$ cat src/rtl/vec_csr_regfile.sv
// Vector configuration CSRs: decodes vset{i}vl{i} operands, computes VLMAX
// and the new vl, and holds vl / vtype / vstart plus the rd writeback pulse.
module vec_csr_regfile #(
  parameter int XLEN = 32,
  parameter int VLEN = 512,
  parameter int ELEN = 32
) (
  input  logic            clk,
  input  logic            n_reset,
  input  logic            inst_valid,
  input  logic [XLEN-1:0] vec_inst,
  input  logic [XLEN-1:0] rs1_data,
  input  logic [XLEN-1:0] rs2_data,
  input  logic            csrwr_en,
  input  logic            vl_sel,
  input  logic            vtype_sel,
  input  logic            rs1rd_de,
  output logic [XLEN-1:0] csr_vl,
  output logic [XLEN-1:0] csr_vtype,
  output logic [XLEN-1:0] csr_vstart,
  output logic [XLEN-1:0] vlmax,
  output logic            rd_wr_en,
  output logic [XLEN-1:0] rd_wdata,
  output logic [4:0]      rd_addr_o
);

  localparam int VLEN_LG = $clog2(VLEN);
  localparam int ELEN_LG = $clog2(ELEN);

  logic [XLEN-1:0] r_vl;
  logic [XLEN-1:0] r_vtype;
  logic [XLEN-1:0] r_vstart;
  logic [XLEN-1:0] r_vlmax;
  logic            r_rd_wr_en;
  logic [XLEN-1:0] r_rd_wdata;
  logic [4:0]      r_rd_addr;

  logic            w_upd;
  logic [XLEN-1:0] w_cand;
  logic [2:0]      w_lmul;
  logic [2:0]      w_sew;
  logic [3:0]      w_sew_lg;
  logic [3:0]      w_fshift;
  logic            w_frac;
  logic            w_vill;
  logic [XLEN-1:0] w_base;
  logic [XLEN-1:0] w_vlmax;
  logic [XLEN-1:0] w_avl;
  logic [XLEN-1:0] w_new_vl;
  logic [XLEN-1:0] w_new_vtype;
  logic [4:0]      w_rs1;
  logic [4:0]      w_rd;
  logic            w_unused_ok;

  assign w_upd    = inst_valid & csrwr_en;
  assign w_rs1    = vec_inst[19:15];
  assign w_rd     = vec_inst[11:7];
  assign w_cand   = vtype_sel ?
                    {{(XLEN-10){1'b0}}, vec_inst[29:20]} : rs2_data;
  assign w_lmul   = w_cand[2:0];
  assign w_sew    = w_cand[5:3];
  assign w_sew_lg = {1'b0, w_sew} + 4'd3;
  assign w_frac   = w_lmul[2] & (w_lmul != 3'b100);
  assign w_fshift = 4'd8 - {1'b0, w_lmul};

  // SEW > ELEN*LMUL for fractional LMUL is a log2 compare:
  // sew_lg + (8 - vlmul) > elen_lg.
  always_comb begin
    w_vill = 1'b0;
    if (w_lmul == 3'b100)
      w_vill = 1'b1;
    if (w_sew_lg > 4'(ELEN_LG))
      w_vill = 1'b1;
    if (w_frac &&
        ({1'b0, w_sew_lg} + {1'b0, w_fshift} > 5'(ELEN_LG)))
      w_vill = 1'b1;
    if (!vtype_sel && (|rs2_data[XLEN-2:8]))
      w_vill = 1'b1;
  end

  assign w_base = XLEN'(VLEN) >> w_sew_lg;

  always_comb begin
    w_vlmax = '0;
    if (!w_vill)
      w_vlmax = w_frac ? (w_base >> w_fshift) : (w_base << w_lmul);
  end

  always_comb begin
    w_avl = r_vl;
    if (vl_sel)
      w_avl = {{(XLEN-5){1'b0}}, w_rs1};
    else if (rs1rd_de)
      w_avl = (w_rs1 != 5'd0) ? rs1_data : '1;
  end

  always_comb begin
    w_new_vl    = '0;
    w_new_vtype = {1'b1, {(XLEN-1){1'b0}}};
    if (!w_vill) begin
      w_new_vl    = (w_avl < w_vlmax) ? w_avl : w_vlmax;
      w_new_vtype = {1'b0, w_cand[XLEN-2:0]};
    end
  end

  always_ff @(posedge clk or negedge n_reset) begin
    if (!n_reset) begin
      r_vl       <= '0;
      r_vtype    <= {1'b1, {(XLEN-1){1'b0}}};
      r_vstart   <= '0;
      r_vlmax    <= '0;
      r_rd_wr_en <= 1'b0;
      r_rd_wdata <= '0;
      r_rd_addr  <= '0;
    end else begin
      r_rd_wr_en <= w_upd & (w_rd != 5'd0);
      if (w_upd) begin
        r_vl       <= w_new_vl;
        r_vtype    <= w_new_vtype;
        r_vstart   <= '0;
        r_vlmax    <= w_vlmax;
        r_rd_wdata <= w_new_vl;
        r_rd_addr  <= w_rd;
      end
    end
  end

  assign csr_vl     = r_vl;
  assign csr_vtype  = r_vtype;
  assign csr_vstart = r_vstart;
  assign vlmax      = r_vlmax;
  assign rd_wr_en   = r_rd_wr_en;
  assign rd_wdata   = r_rd_wdata;
  assign rd_addr_o  = r_rd_addr;

  assign w_unused_ok = ^{vec_inst[XLEN-1:30], vec_inst[14:12],
                         vec_inst[6:0], rs2_data[XLEN-1]};

endmodule

$ cat config.mk
export PLATFORM = asap7
export DESIGN_NAME = vec_csr_regfile
export DESIGN_NICKNAME = d
export VERILOG_FILES = /design/src/rtl/vec_csr_regfile.sv
export SDC_FILE = /design/constraint.sdc
export NUM_CORES = 1
export LEC_CHECK = 0
export BUFFER_PORTS_ARGS = -buffer_cell BUFx2_ASAP7_75t_R
export CORE_MARGIN = 1.2
export CORE_UTILIZATION = 42
export CORNER = WC
export CTS_CLUSTER_SIZE = 30
export DETAILED_ROUTE_END_ITERATION = 16
export HOLD_SLACK_MARGIN = 12.0
export PLACE_DENSITY = 0.92
export SYNTH_ARGS = -nofsm -noshare
export SYNTH_HDL_FRONTEND = slang
export SYNTH_SLANG_ARGS = --single-unit
$ cat constraint.sdc
# times in ps, capacitances in fF
create_clock -name clk -period 950 [get_ports clk]
set_clock_uncertainty 15 [all_clocks]
set_input_delay 237.5 -clock clk [delete_from_list [all_inputs] [get_ports clk]]
set_output_delay 237.5 -clock clk [all_outputs]
set_load 5 [all_outputs]
# --- Word level (Yosys, flattened, before mapping) ---
# Index checks and enable logic that the tools add are counted.
# Widths: inputs -> output; s select.
classes:
  addsub: 3
  shifts: 3
  bitwise: 3
  mux: 13
  magnitude_cmp: 3
  reduce_logical: 6
  n_eq_ne: 2
ops:
  columns: ["op", "count"]
  rows:
  - ["$mux 32", 8]
  - ["$lt 32x32->1", 1]
  - ["$shl 32x3->32", 1]
  - ["$shr 10x4->32 const A", 1]
  - ["$shr 32x4->32", 1]
  - ["$mux 31", 1]
  - ["$reduce_or 23->1", 1]
  - ["$reduce_bool 5->1", 2]
  - ["$add 4x4->5", 1]
  - ["$gt 5x3->1 const B", 1]
  - ["$add 3x2->4 const B", 1]
  - ["$gt 4x3->1 const B", 1]
  - ["$mux 1", 4]
  - ["$sub 4x3->4 const A", 1]
  - ["$and 1x1->1", 3]
  - ["$eq 3x3->1 const B", 1]
  - ["$ne 3x3->1 const B", 1]
  - ["$logic_and 1x1->1", 2]
  - ["$logic_not 1->1", 1]
word_totals:
  reg_bits: 102
  wordCells: 38
  in_bits: 103

# --- Logic depth before layout (Yosys ltp) ---
# Gate-level depths: netlist of the first run.
depth:
  ltp_word: 11
  depth_mapped: 12

# --- Worst setup path before layout of the first run ---
# No wires, ideal clock.
synth_path:
  path_kind: "in2reg"
  from: "input port rs2_data[26]"
  to: "register r_rd_wdata[4] (netlist: rd_wdata[4])"
  setup_slack_ps: 149.9
  n_path_buf: 1
  setup_time_ps: 32.5
  arrival_time_ps: 752.6
  path_stages: 10
  required_ps: 902.5
  cell_sequence: "OR4x1 -> OR5x1 -> OA31x2 -> AOI221x1 -> AND3x2 -> XNOR2x2 -> OA31x2 -> AOI21x1 -> OA211x2 -> BUFx6f"
synth_via:
  elab_chain_cells: 7
synth_lines:
  columns: ["item", "line_no", "text"]
  rows:
  - ["from (decl)", "13", "input logic [XLEN-1:0] rs2_data,"]
  - ["$reduce_or 23->1 *", "77", "if (!vtype_sel && (|rs2_data[XLEN-2:8]))"]
  - ["$logic_and 1x1->1 *", "77", null]
  - ["$mux 1 *", "77", null]
  - ["$mux 32", "85", "if (!w_vill)"]
  - ["$lt 32x32->1", "101", "w_new_vl = (w_avl < w_vlmax) ? w_avl : w_vlmax;"]
  - ["$mux 32", "101", null]
  - ["$mux 32 *", "100", "if (!w_vill) begin"]
  - ["to (signal assigned)", "122", "r_rd_wdata <= w_new_vl;"]
  - ["to (decl)", "35", "logic [XLEN-1:0] r_rd_wdata;"]
# Every way passes the cells marked *; elsewhere a longest branch is shown, timed or not.
# A chain may end at the register's enable or synchronous reset.

# --- Worst setup path after layout of the first run ---
layout_path:
  from: "input port vtype_sel"
  to: "register r_rd_wdata[8] (netlist: rd_wdata[8])"
layout_via:
  elab_chain_cells: 11
  elab_cells_between_ends: 24
  classes_between: "3 x add/sub; 3 x order compare; 2 x eq/ne; 3 x shift; 9 x mux; 1 x bitwise; 3 x reduce/logical"
layout_lines:
  columns: ["item", "line_no", "text"]
  rows:
  - ["from (decl)", "16", "input logic vtype_sel,"]
  - ["$mux 31", "58", "assign w_cand = vtype_sel ?"]
  - ["$sub 4x3->4 or $add 3x2->4 (tied branches)", "64, 62", null]
  - ["$add 4x4->5", "75", "({1'b0, w_sew_lg} + {1'b0, w_fshift} > 5'(ELEN_LG)))"]
  - ["$gt 5x3->1", "75", null]
  - ["$logic_and 1x1->1", "74", "if (w_frac &&"]
  - ["$mux 1", "74", null]
  - ["$mux 1", "77", null]
  - ["$mux 32", "85", null]
  - ["$lt 32x32->1", "101", null]
  - ["$mux 32", "101", null]
  - ["$mux 32 *", "100", null]
# Marks and branches as above.

==> results.sh, run 1 <==
export IMPL_rsz0062_at_grt="false"
export IMPL_clock_sinks=32
export IMPL_avgSynthCellArea_um2=0.110
export IMPL_nNetsFinal=667
export IMPL_hold_path_class="reg -> reg"
export IMPL_ys_types=37
export IMPL_hold_viol=0
export IMPL_critPathKind="in -> reg"
export IMPL_slowest_stage="AND2x2"
export IMPL_synthArstFlopShare_pct=100
export IMPL_via_per_inst=5.98
export IMPL_initialDrtViolationCount=104
export IMPL_die_y_um=12.9
export IMPL_worstHoldEndpoint="rd_wdata[1]$_DFFE_PN0P_"
export IMPL_area_growth_pct=16.8
export IMPL_synth_area_leaders="DFFASRHQNx1 26%, BUFx2 23%, AO21x1 6.8%"
export IMPL_critPathMaxFanout=17
export IMPL_vias=3828
export IMPL_ant_nets=0
export IMPL_status="finished clean"
export IMPL_synth_most_common_cell="BUFx2"
export IMPL_switchingPower_mw=0.0495
export IMPL_relSlewSlack_pct=30.9
export IMPL_routed_wl_um=1190
export IMPL_cellPowerDensity_nw_per_um2=1880
export IMPL_postCtsSetupBuffers=0
export IMPL_num_rows=38
export IMPL_p_comb_share_pct=54.6
export IMPL_crit_arrival_ps=821
export IMPL_globalplace_congestion=0.547
export IMPL_post_place_ws_ps=78.3
export IMPL_ys_flop_type="DFFASRHQNx1"
export IMPL_cts_resized=0
export IMPL_internal_power_mw=0.0519
export IMPL_io_buffers=131
export IMPL_hpwl_um=1030
export IMPL_slowest_delay_ps=77
export IMPL_yosys_warnings=1
export IMPL_cts_tree="built"
export IMPL_start_kind="primary input"
export IMPL_setup_viol=0
export IMPL_yosys_area_top_type="DFFASRHQNx1"
export IMPL_grt_pass1_wl_um=1740
export IMPL_drive_gt1_share_pct=35.5
export IMPL_crit_path_end_kind="flip-flop"
export IMPL_route_detailed_drc=0
export IMPL_pin_count=269
export IMPL_period_needed_ps=790
export IMPL_syn_area_um2=46.4
export IMPL_numCtsBuffers=5
export IMPL_hold_start="rd_wdata[1]$_DFFE_PN0P_"
export IMPL_overflow=0
export IMPL_p_leak_nw=488
export IMPL_slew_violations=0
export IMPL_fin_setup_tns_ps=0
export IMPL_synthCells=423
export IMPL_max_freq_ghz=1.27
export IMPL_rrSetupSlack_ps=407
export IMPL_synth_common_cells="147 x BUFx2, 38 x INVx1, 36 x AO21x1, 32 x DFFASRHQNx1, 23 x AND2x2"
export IMPL_worstReg2RegStart="rd_wdata[8]$_DFFE_PN0P_"
export IMPL_first_global_vias=3847
export IMPL_core_area_um2=107
export IMPL_ctsRootBufferMaster="BUFx2"
export IMPL_cts_reportedPaths_clkPinSlew_ps=44
export IMPL_ir_worst_vdd_mv=0.900
export IMPL_crit_path_cell_trace="BUFx2 -> INVx3 -> AOI21x1 -> NAND2x1 -> AOI221x1 -> AND2x2 -> OA211x2 -> MAJx2 -> AOI21x1 -> OA211x2"
export IMPL_fp_dieW_um=12.9
export IMPL_tightest_slew_ps=221
export IMPL_setup_ws_ps=160
export IMPL_dieArea_um2=167
export IMPL_grt_max_degree=33
export IMPL_worstReg2RegEnd="rd_wdata[8]$_DFFE_PN0P_"
export IMPL_routedWlPerCell_um=1.86
export IMPL_synth_top_cell_area_share_pct=26.1
export IMPL_seq_power_share_pct=27.5
export IMPL_period_share_pct=83.2
export IMPL_holdPathStages=1
export IMPL_holdBufCountCts=0
export IMPL_power_mw=0.102
export IMPL_insertion_delay_ps=74
export IMPL_synth_seq_area_share_pct=26.1
export IMPL_clockBufferDepth=2
export IMPL_diodes=0
export IMPL_max_cap_violations=0
export IMPL_cp_data_required_time_ps=980
export IMPL_p_sw_share_pct=48.6
export IMPL_cts_max_level=2
export IMPL_ys_ff_latch=32
export IMPL_track_usage_pct=7.98
export IMPL_reg2regPathDepth=7
export IMPL_power_share_clock_pct=18.0
export IMPL_dr_pass1_iters=4
export IMPL_initial_utilization_pct=43.4
[area by class of cell]
class	instances	area [um^2]
clock buffer	7	0.642
fill	563	52.7
inverter	39	1.74
multi-input combinational	197	21.0
sequential	32	12.1
tap	76	2.22
tie	156	6.82
timing repair buffer	133	9.70
[power groups by stage]
stage               combinational (mW)  sequential (mW)  clock, mW
finish                          0.0556           0.0280     0.0183
global route                    0.0579           0.0282     0.0196
CTS                             0.0553           0.0280     0.0186
detailed placement              0.0551           0.0287          0
global placement                0.0545           0.0286          0
floorplan                       0.0524           0.0284          0
[placed cells by master, fill, tap and decap left out, types with 2 or more instances in the layout]
cell / Yosys / routed
NOR2x1: 9 / 9
INVx1: 38 / 38
OAI21x1: 3 / 3
AO21x1: 36 / 36
AND3x1: 19 / 19
TIELOx1: 1 / 124
XNOR2x2: 5 / 5
AND4x1: 8 / 8
NAND2x1: 16 / 16
AO32x1: 2 / 2
AO21x2: 2 / 2
AND2x2: 23 / 23
AOI21x1: 8 / 8
AO211x2: 3 / 3
OAI22x1: 4 / 4
AO221x1: 7 / 7
OA31x2: 4 / 4
OA21x2: 10 / 10
TIEHIx1: 1 / 32
OR4x1: 11 / 11
AOI211x1: 2 / 2
DFFASRHQNx1: 32 / 32
BUFx2: 147 / 139
OR5x1: 5 / 5
OR2x2: 2 / 2
OA211x2: 8 / 8
OR3x1: 3 / 3
[stage by stage]
| stage | cells | hold slack [ps] | area [um^2] | utilization [%] |
|---|---|---|---|---|
| 6_report | 640 | 73.6 | 54.2 | 50.7 |
| 5_1_grt | 640 | 76.4 | 54.2 | 50.7 |
| 4_1_cts | 640 | 72.2 | 54.2 | 50.7 |
| 3_5_place_dp | 633 | 73.3 | 53.6 | 50.1 |
| 3_3_place_gp | 633 | 72.4 | 53.6 | 50.1 |
| 2_1_floorplan | 577 | 69.4 | 53.1 | - |
[registers in the layout, summed over array words and instances (netlist names)]
signal and flops:
rd_wdata 10, rd_wr_en 1, csr_vtype 10, vlmax 6
rd_addr_o 5
[worst max-delay path by stage]
stage / startpoint / endpoint / cells past startpoint
finish: vtype_sel / rd_wdata[8]$_DFFE_PN0P_ / 10
global route: vtype_sel / rd_wdata[8]$_DFFE_PN0P_ / 10
CTS: vtype_sel / rd_wdata[8]$_DFFE_PN0P_ / 10
detailed placement: vtype_sel / rd_wdata[8]$_DFFE_PN0P_ / 10
global placement: vtype_sel / rd_wdata[8]$_DFFE_PN0P_ / 10
floorplan: rs2_data[26] / rd_wdata[4]$_DFFE_PN0P_ / 10
[routing by layer]
| metal | up-vias | wire, um | share of wire, % | GRT usage, % |
|---|---|---|---|---|
| M7 | - | 0 | 0 | 0 |
| M6 | 0 | 0 | 0 | 0 |
| M5 | 0 | 114 | 9.6 | 4.27 |
| M4 | 132 | 200 | 17 | 5.34 |
| M3 | 392 | 509 | 43 | 15.2 |
| M2 | 1890 | 365 | 31 | 14.7 |
| M1 | 1414 | - | - | - |
[worst max-delay path, delay by kind of cell]
| kind | cells | cell delay, ps |
|---|---|---|
| fa+ha+maj | 1 | 57 |
| simple gates | 2 | 124 |
| buf+inv | 2 | 88 |
| compound gates | 5 | 308 |
[cell families (layout without fill, tap and decap cells)]
family,count (synthesis),count (layout),share of synthesized area (%)
AOI/OAI and AO/OA,91,91,23.0
xor gates and xnor gates,5,5,1.73
adders and majority gates,1,1,0.283
buffers and inverters,192,179,28.5
DFF,32,32,26.1
other,2,156,0.189
and+or+nand+nor,100,100,20.2
Note: power is estimated with default switching activity, not from simulation.
==> run 2, diff against run 1 <==
- ABC_AREA: unset -> 1
- CORE_UTILIZATION: 42 -> 40
- PLACE_DENSITY: 0.92 -> 0.89
- clock period: 950 -> 720 ps (I/O delays scaled with it)
==> run 2 against run 1 <==
Against the previous run: critical endpoint is now rd_wdata[7]$_DFFE_PN0P_; utilization grew 0.17 points; largest cell class unchanged; final area rose by 18%; sequential share of layout area is 3.4 points lower; synthesized area increased by 13%; clock power grew 59%; global-route usage fell by 0.50 points; synthesized cell count is 19% higher; via count up 10%; flip-flop and latch count stayed put.
==> results.sh, run 2 <==
export IMPL_nNetsFinal=788
export IMPL_overflow=0
export IMPL_pin_count=269
export IMPL_io_buffers=131
export IMPL_mostFrequentLayoutCells="159 x BUFx2, 124 x TIELOx1, 73 x INVx1"
export IMPL_crit_path_end_kind="flip-flop"
export IMPL_syn_area_um2=52.2
export IMPL_post_place_ws_ps=-52.7
export IMPL_synth_seq_area_share_pct=23.2
export IMPL_synth_most_common_cell="BUFx2"
export IMPL_m3WireLength_um=508
export IMPL_numCtsBuffers=5
export IMPL_yosys_area_top_type="DFFASRHQNx1"
export IMPL_cts_max_level=2
export IMPL_slowest_delay_ps=49
export IMPL_insertion_delay_ps=79
export IMPL_yosys_warnings=1
export IMPL_routedWlPerCell_um=1.58
export IMPL_dieArea_um2=191
export IMPL_diodes=0
export IMPL_p_leak_nw=609
export IMPL_ys_ff_latch=32
export IMPL_cp_data_required_time_ps=751
export IMPL_tightest_slew_ps=223
export IMPL_synthArstFlopShare_pct=100
export IMPL_track_usage_pct=7.48
export IMPL_setup_viol=0
export IMPL_hpwl_um=1080
export IMPL_synth_common_cells="143 x BUFx2, 73 x INVx1, 47 x NOR2x1, 36 x OAI21x1, 32 x DFFASRHQNx1"
export IMPL_relSlewSlack_pct=30.2
export IMPL_layout_commonest_cell="BUFx2"
export IMPL_synthCells=502
export IMPL_status="finished clean"
export IMPL_grt_max_degree=33
export IMPL_postCtsSetupBuffers=0
export IMPL_cts_reportedPaths_clkPinSlew_ps=30
export IMPL_wl_m2_um=391
export IMPL_grt_pass1_wl_um=1890
export IMPL_ctsRootBufferMaster="BUFx4"
export IMPL_crit_path_cell_trace="BUFx2 -> BUFx3 -> NAND2x1 -> NAND2x2 -> BUFx6f -> INVx5 -> NAND3x1 -> AOI21x1 -> NOR2x1 -> AOI21x1 -> BUFx2 -> NAND2x1 -> NAND2x1 -> OAI21x1 -> AOI21x1 -> BUFx6f -> OAI21x1 -> OAI21x1"
export IMPL_route_detailed_drc=0
export IMPL_initial_utilization_pct=41.6
export IMPL_first_global_vias=4134
export IMPL_clockBufferDepth=2
export IMPL_hold_viol=0
export IMPL_critPathKind="in -> reg"
export IMPL_wl_m4_um=112
export IMPL_synth_top_cell_area_share_pct=23.2
export IMPL_die_y_um=13.8
export IMPL_start_kind="primary input"
export IMPL_cellPowerDensity_nw_per_um2=2400
export IMPL_hold_path_class="reg -> reg"
export IMPL_rsz0062_at_grt="false"
export IMPL_ys_types=37
export IMPL_routed_wl_um=1210
export IMPL_num_rows=41
export IMPL_ant_nets=0
export IMPL_dr_pass1_iters=4
export IMPL_drive_gt1_share_pct=32.1
export IMPL_globalplace_congestion=0.543
export IMPL_via_per_inst=5.50
export IMPL_max_freq_ghz=1.45
export IMPL_period_needed_ps=689
export IMPL_core_area_um2=126
export IMPL_n_fill_cell=699
export IMPL_clock_sinks=32
export IMPL_area_growth_pct=22.3
export IMPL_vias=4217
export IMPL_holdBufCountCts=0
export IMPL_cts_resized=0
export IMPL_fp_dieW_um=13.8
export IMPL_initialDrtViolationCount=60
export IMPL_crit_arrival_ps=720
export IMPL_synth_area_leaders="DFFASRHQNx1 23%, BUFx2 20%, OAI21x1 8.0%"
export IMPL_cts_tree="built"
export IMPL_avgSynthCellArea_um2=0.104
export IMPL_critPathMaxFanout=10
export IMPL_period_share_pct=95.6
export IMPL_fin_setup_tns_ps=0
export IMPL_slew_violations=0
export IMPL_ir_worst_vdd_mv=0.616
export IMPL_multiInputGateArea_um2=25.4
export IMPL_max_cap_violations=0
export IMPL_slowest_stage="BUFx3"
export IMPL_setup_ws_ps=31.3
export IMPL_power_mw=0.153
export IMPL_regArea_um2=12.1
export IMPL_ys_flop_type="DFFASRHQNx1"
==> run 2: cell count changes after synthesis, moves of 8 or more <==
cell,before,now
NOR2x1,9,47
INVx1,38,73
OAI21x1,3,36
NAND2x1,16,31
AND3x1,19,8
AO21x1,36,28
==> run 2: routing by layer <==
metal,track usage (%),share of wire (%)
M2,14.3,32
M4,2.44,9.2
M3,13.6,42
M6,0,0
M5,6.99,16
M7,0,0
==> run 2: kinds of logic (layout without fill, tap and decap cells) <==
group                     count (synthesis)  after routing  synth area share [%]
AOI/OAI and AO/OA                       102            102                  21.5
buffers and inverters                   225            254                  28.3
DFF                                      32             32                  23.2
other                                     2            156                 0.168
and+or+nand+nor                         140            140                  26.5
xor gates and xnor gates                  1              1                 0.307
==> run 2: path summary, 6_finish.rpt <==
path,from,end,slack (ps),cells after the start
setup / recovery,vtype_sel,rd_wdata[7]$_DFFE_PN0P_,31,18
hold / removal,csr_vtype[31]$_DFFE_PN1P_,csr_vtype[31]$_DFFE_PN1P_,72,1
setup reg to reg,rd_wdata[9]$_DFFE_PN0P_,rd_wdata[7]$_DFFE_PN0P_,236,11
hold reg to reg,csr_vtype[31]$_DFFE_PN1P_,csr_vtype[31]$_DFFE_PN1P_,72,1
max in group asynchronous,n_reset,csr_vtype[31]$_DFFE_PN1P_,462,1
min in group asynchronous,n_reset,rd_wdata[1]$_DFFE_PN0P_,125,1
==> run 2: power breakdown <==
group | switching, mW | total (mW) | internal [mW]
sequential | 0.00288 | 0.0365 | 0.0335
clock | 0.0137 | 0.0291 | 0.0154
combinational | 0.0591 | 0.0875 | 0.0280
total | 0.0756 | 0.153 | 0.0769
==> run 2: cell type report <==
| class | instances | area share [%] |
|---|---|---|
| Multi-Input combinational cell | 243 | 39.7 |
| Timing Repair Buffer | 169 | 20.1 |
| Sequential cell | 32 | 19.0 |
| Tie cell | 156 | 10.7 |
| Inverter | 78 | 5.57 |
| Tap cell | 82 | 3.74 |
| Clock buffer | 7 | 1.23 |
==> run 2: worst max-delay path, delay by kind of cell <==
kind                   cells  cell delay (ps)
AO/OA/AOI/OAI              6              157
buffers and inverters      6              236
AND/OR/NAND/NOR            6              142
==> run 2: per-stage QoR <==
stage / util, % / hold WS (ps) / instances / instance area (um^2)
floorplan: - / 67.1 / 656 / 59.1
global placement: 50.3 / 72.5 / 760 / 63.1
detailed placement: 50.3 / 73.3 / 760 / 63.1
CTS: 50.9 / 73.2 / 767 / 63.9
global route: 50.9 / 76.8 / 767 / 63.9
finish: 50.9 / 72.4 / 767 / 63.9
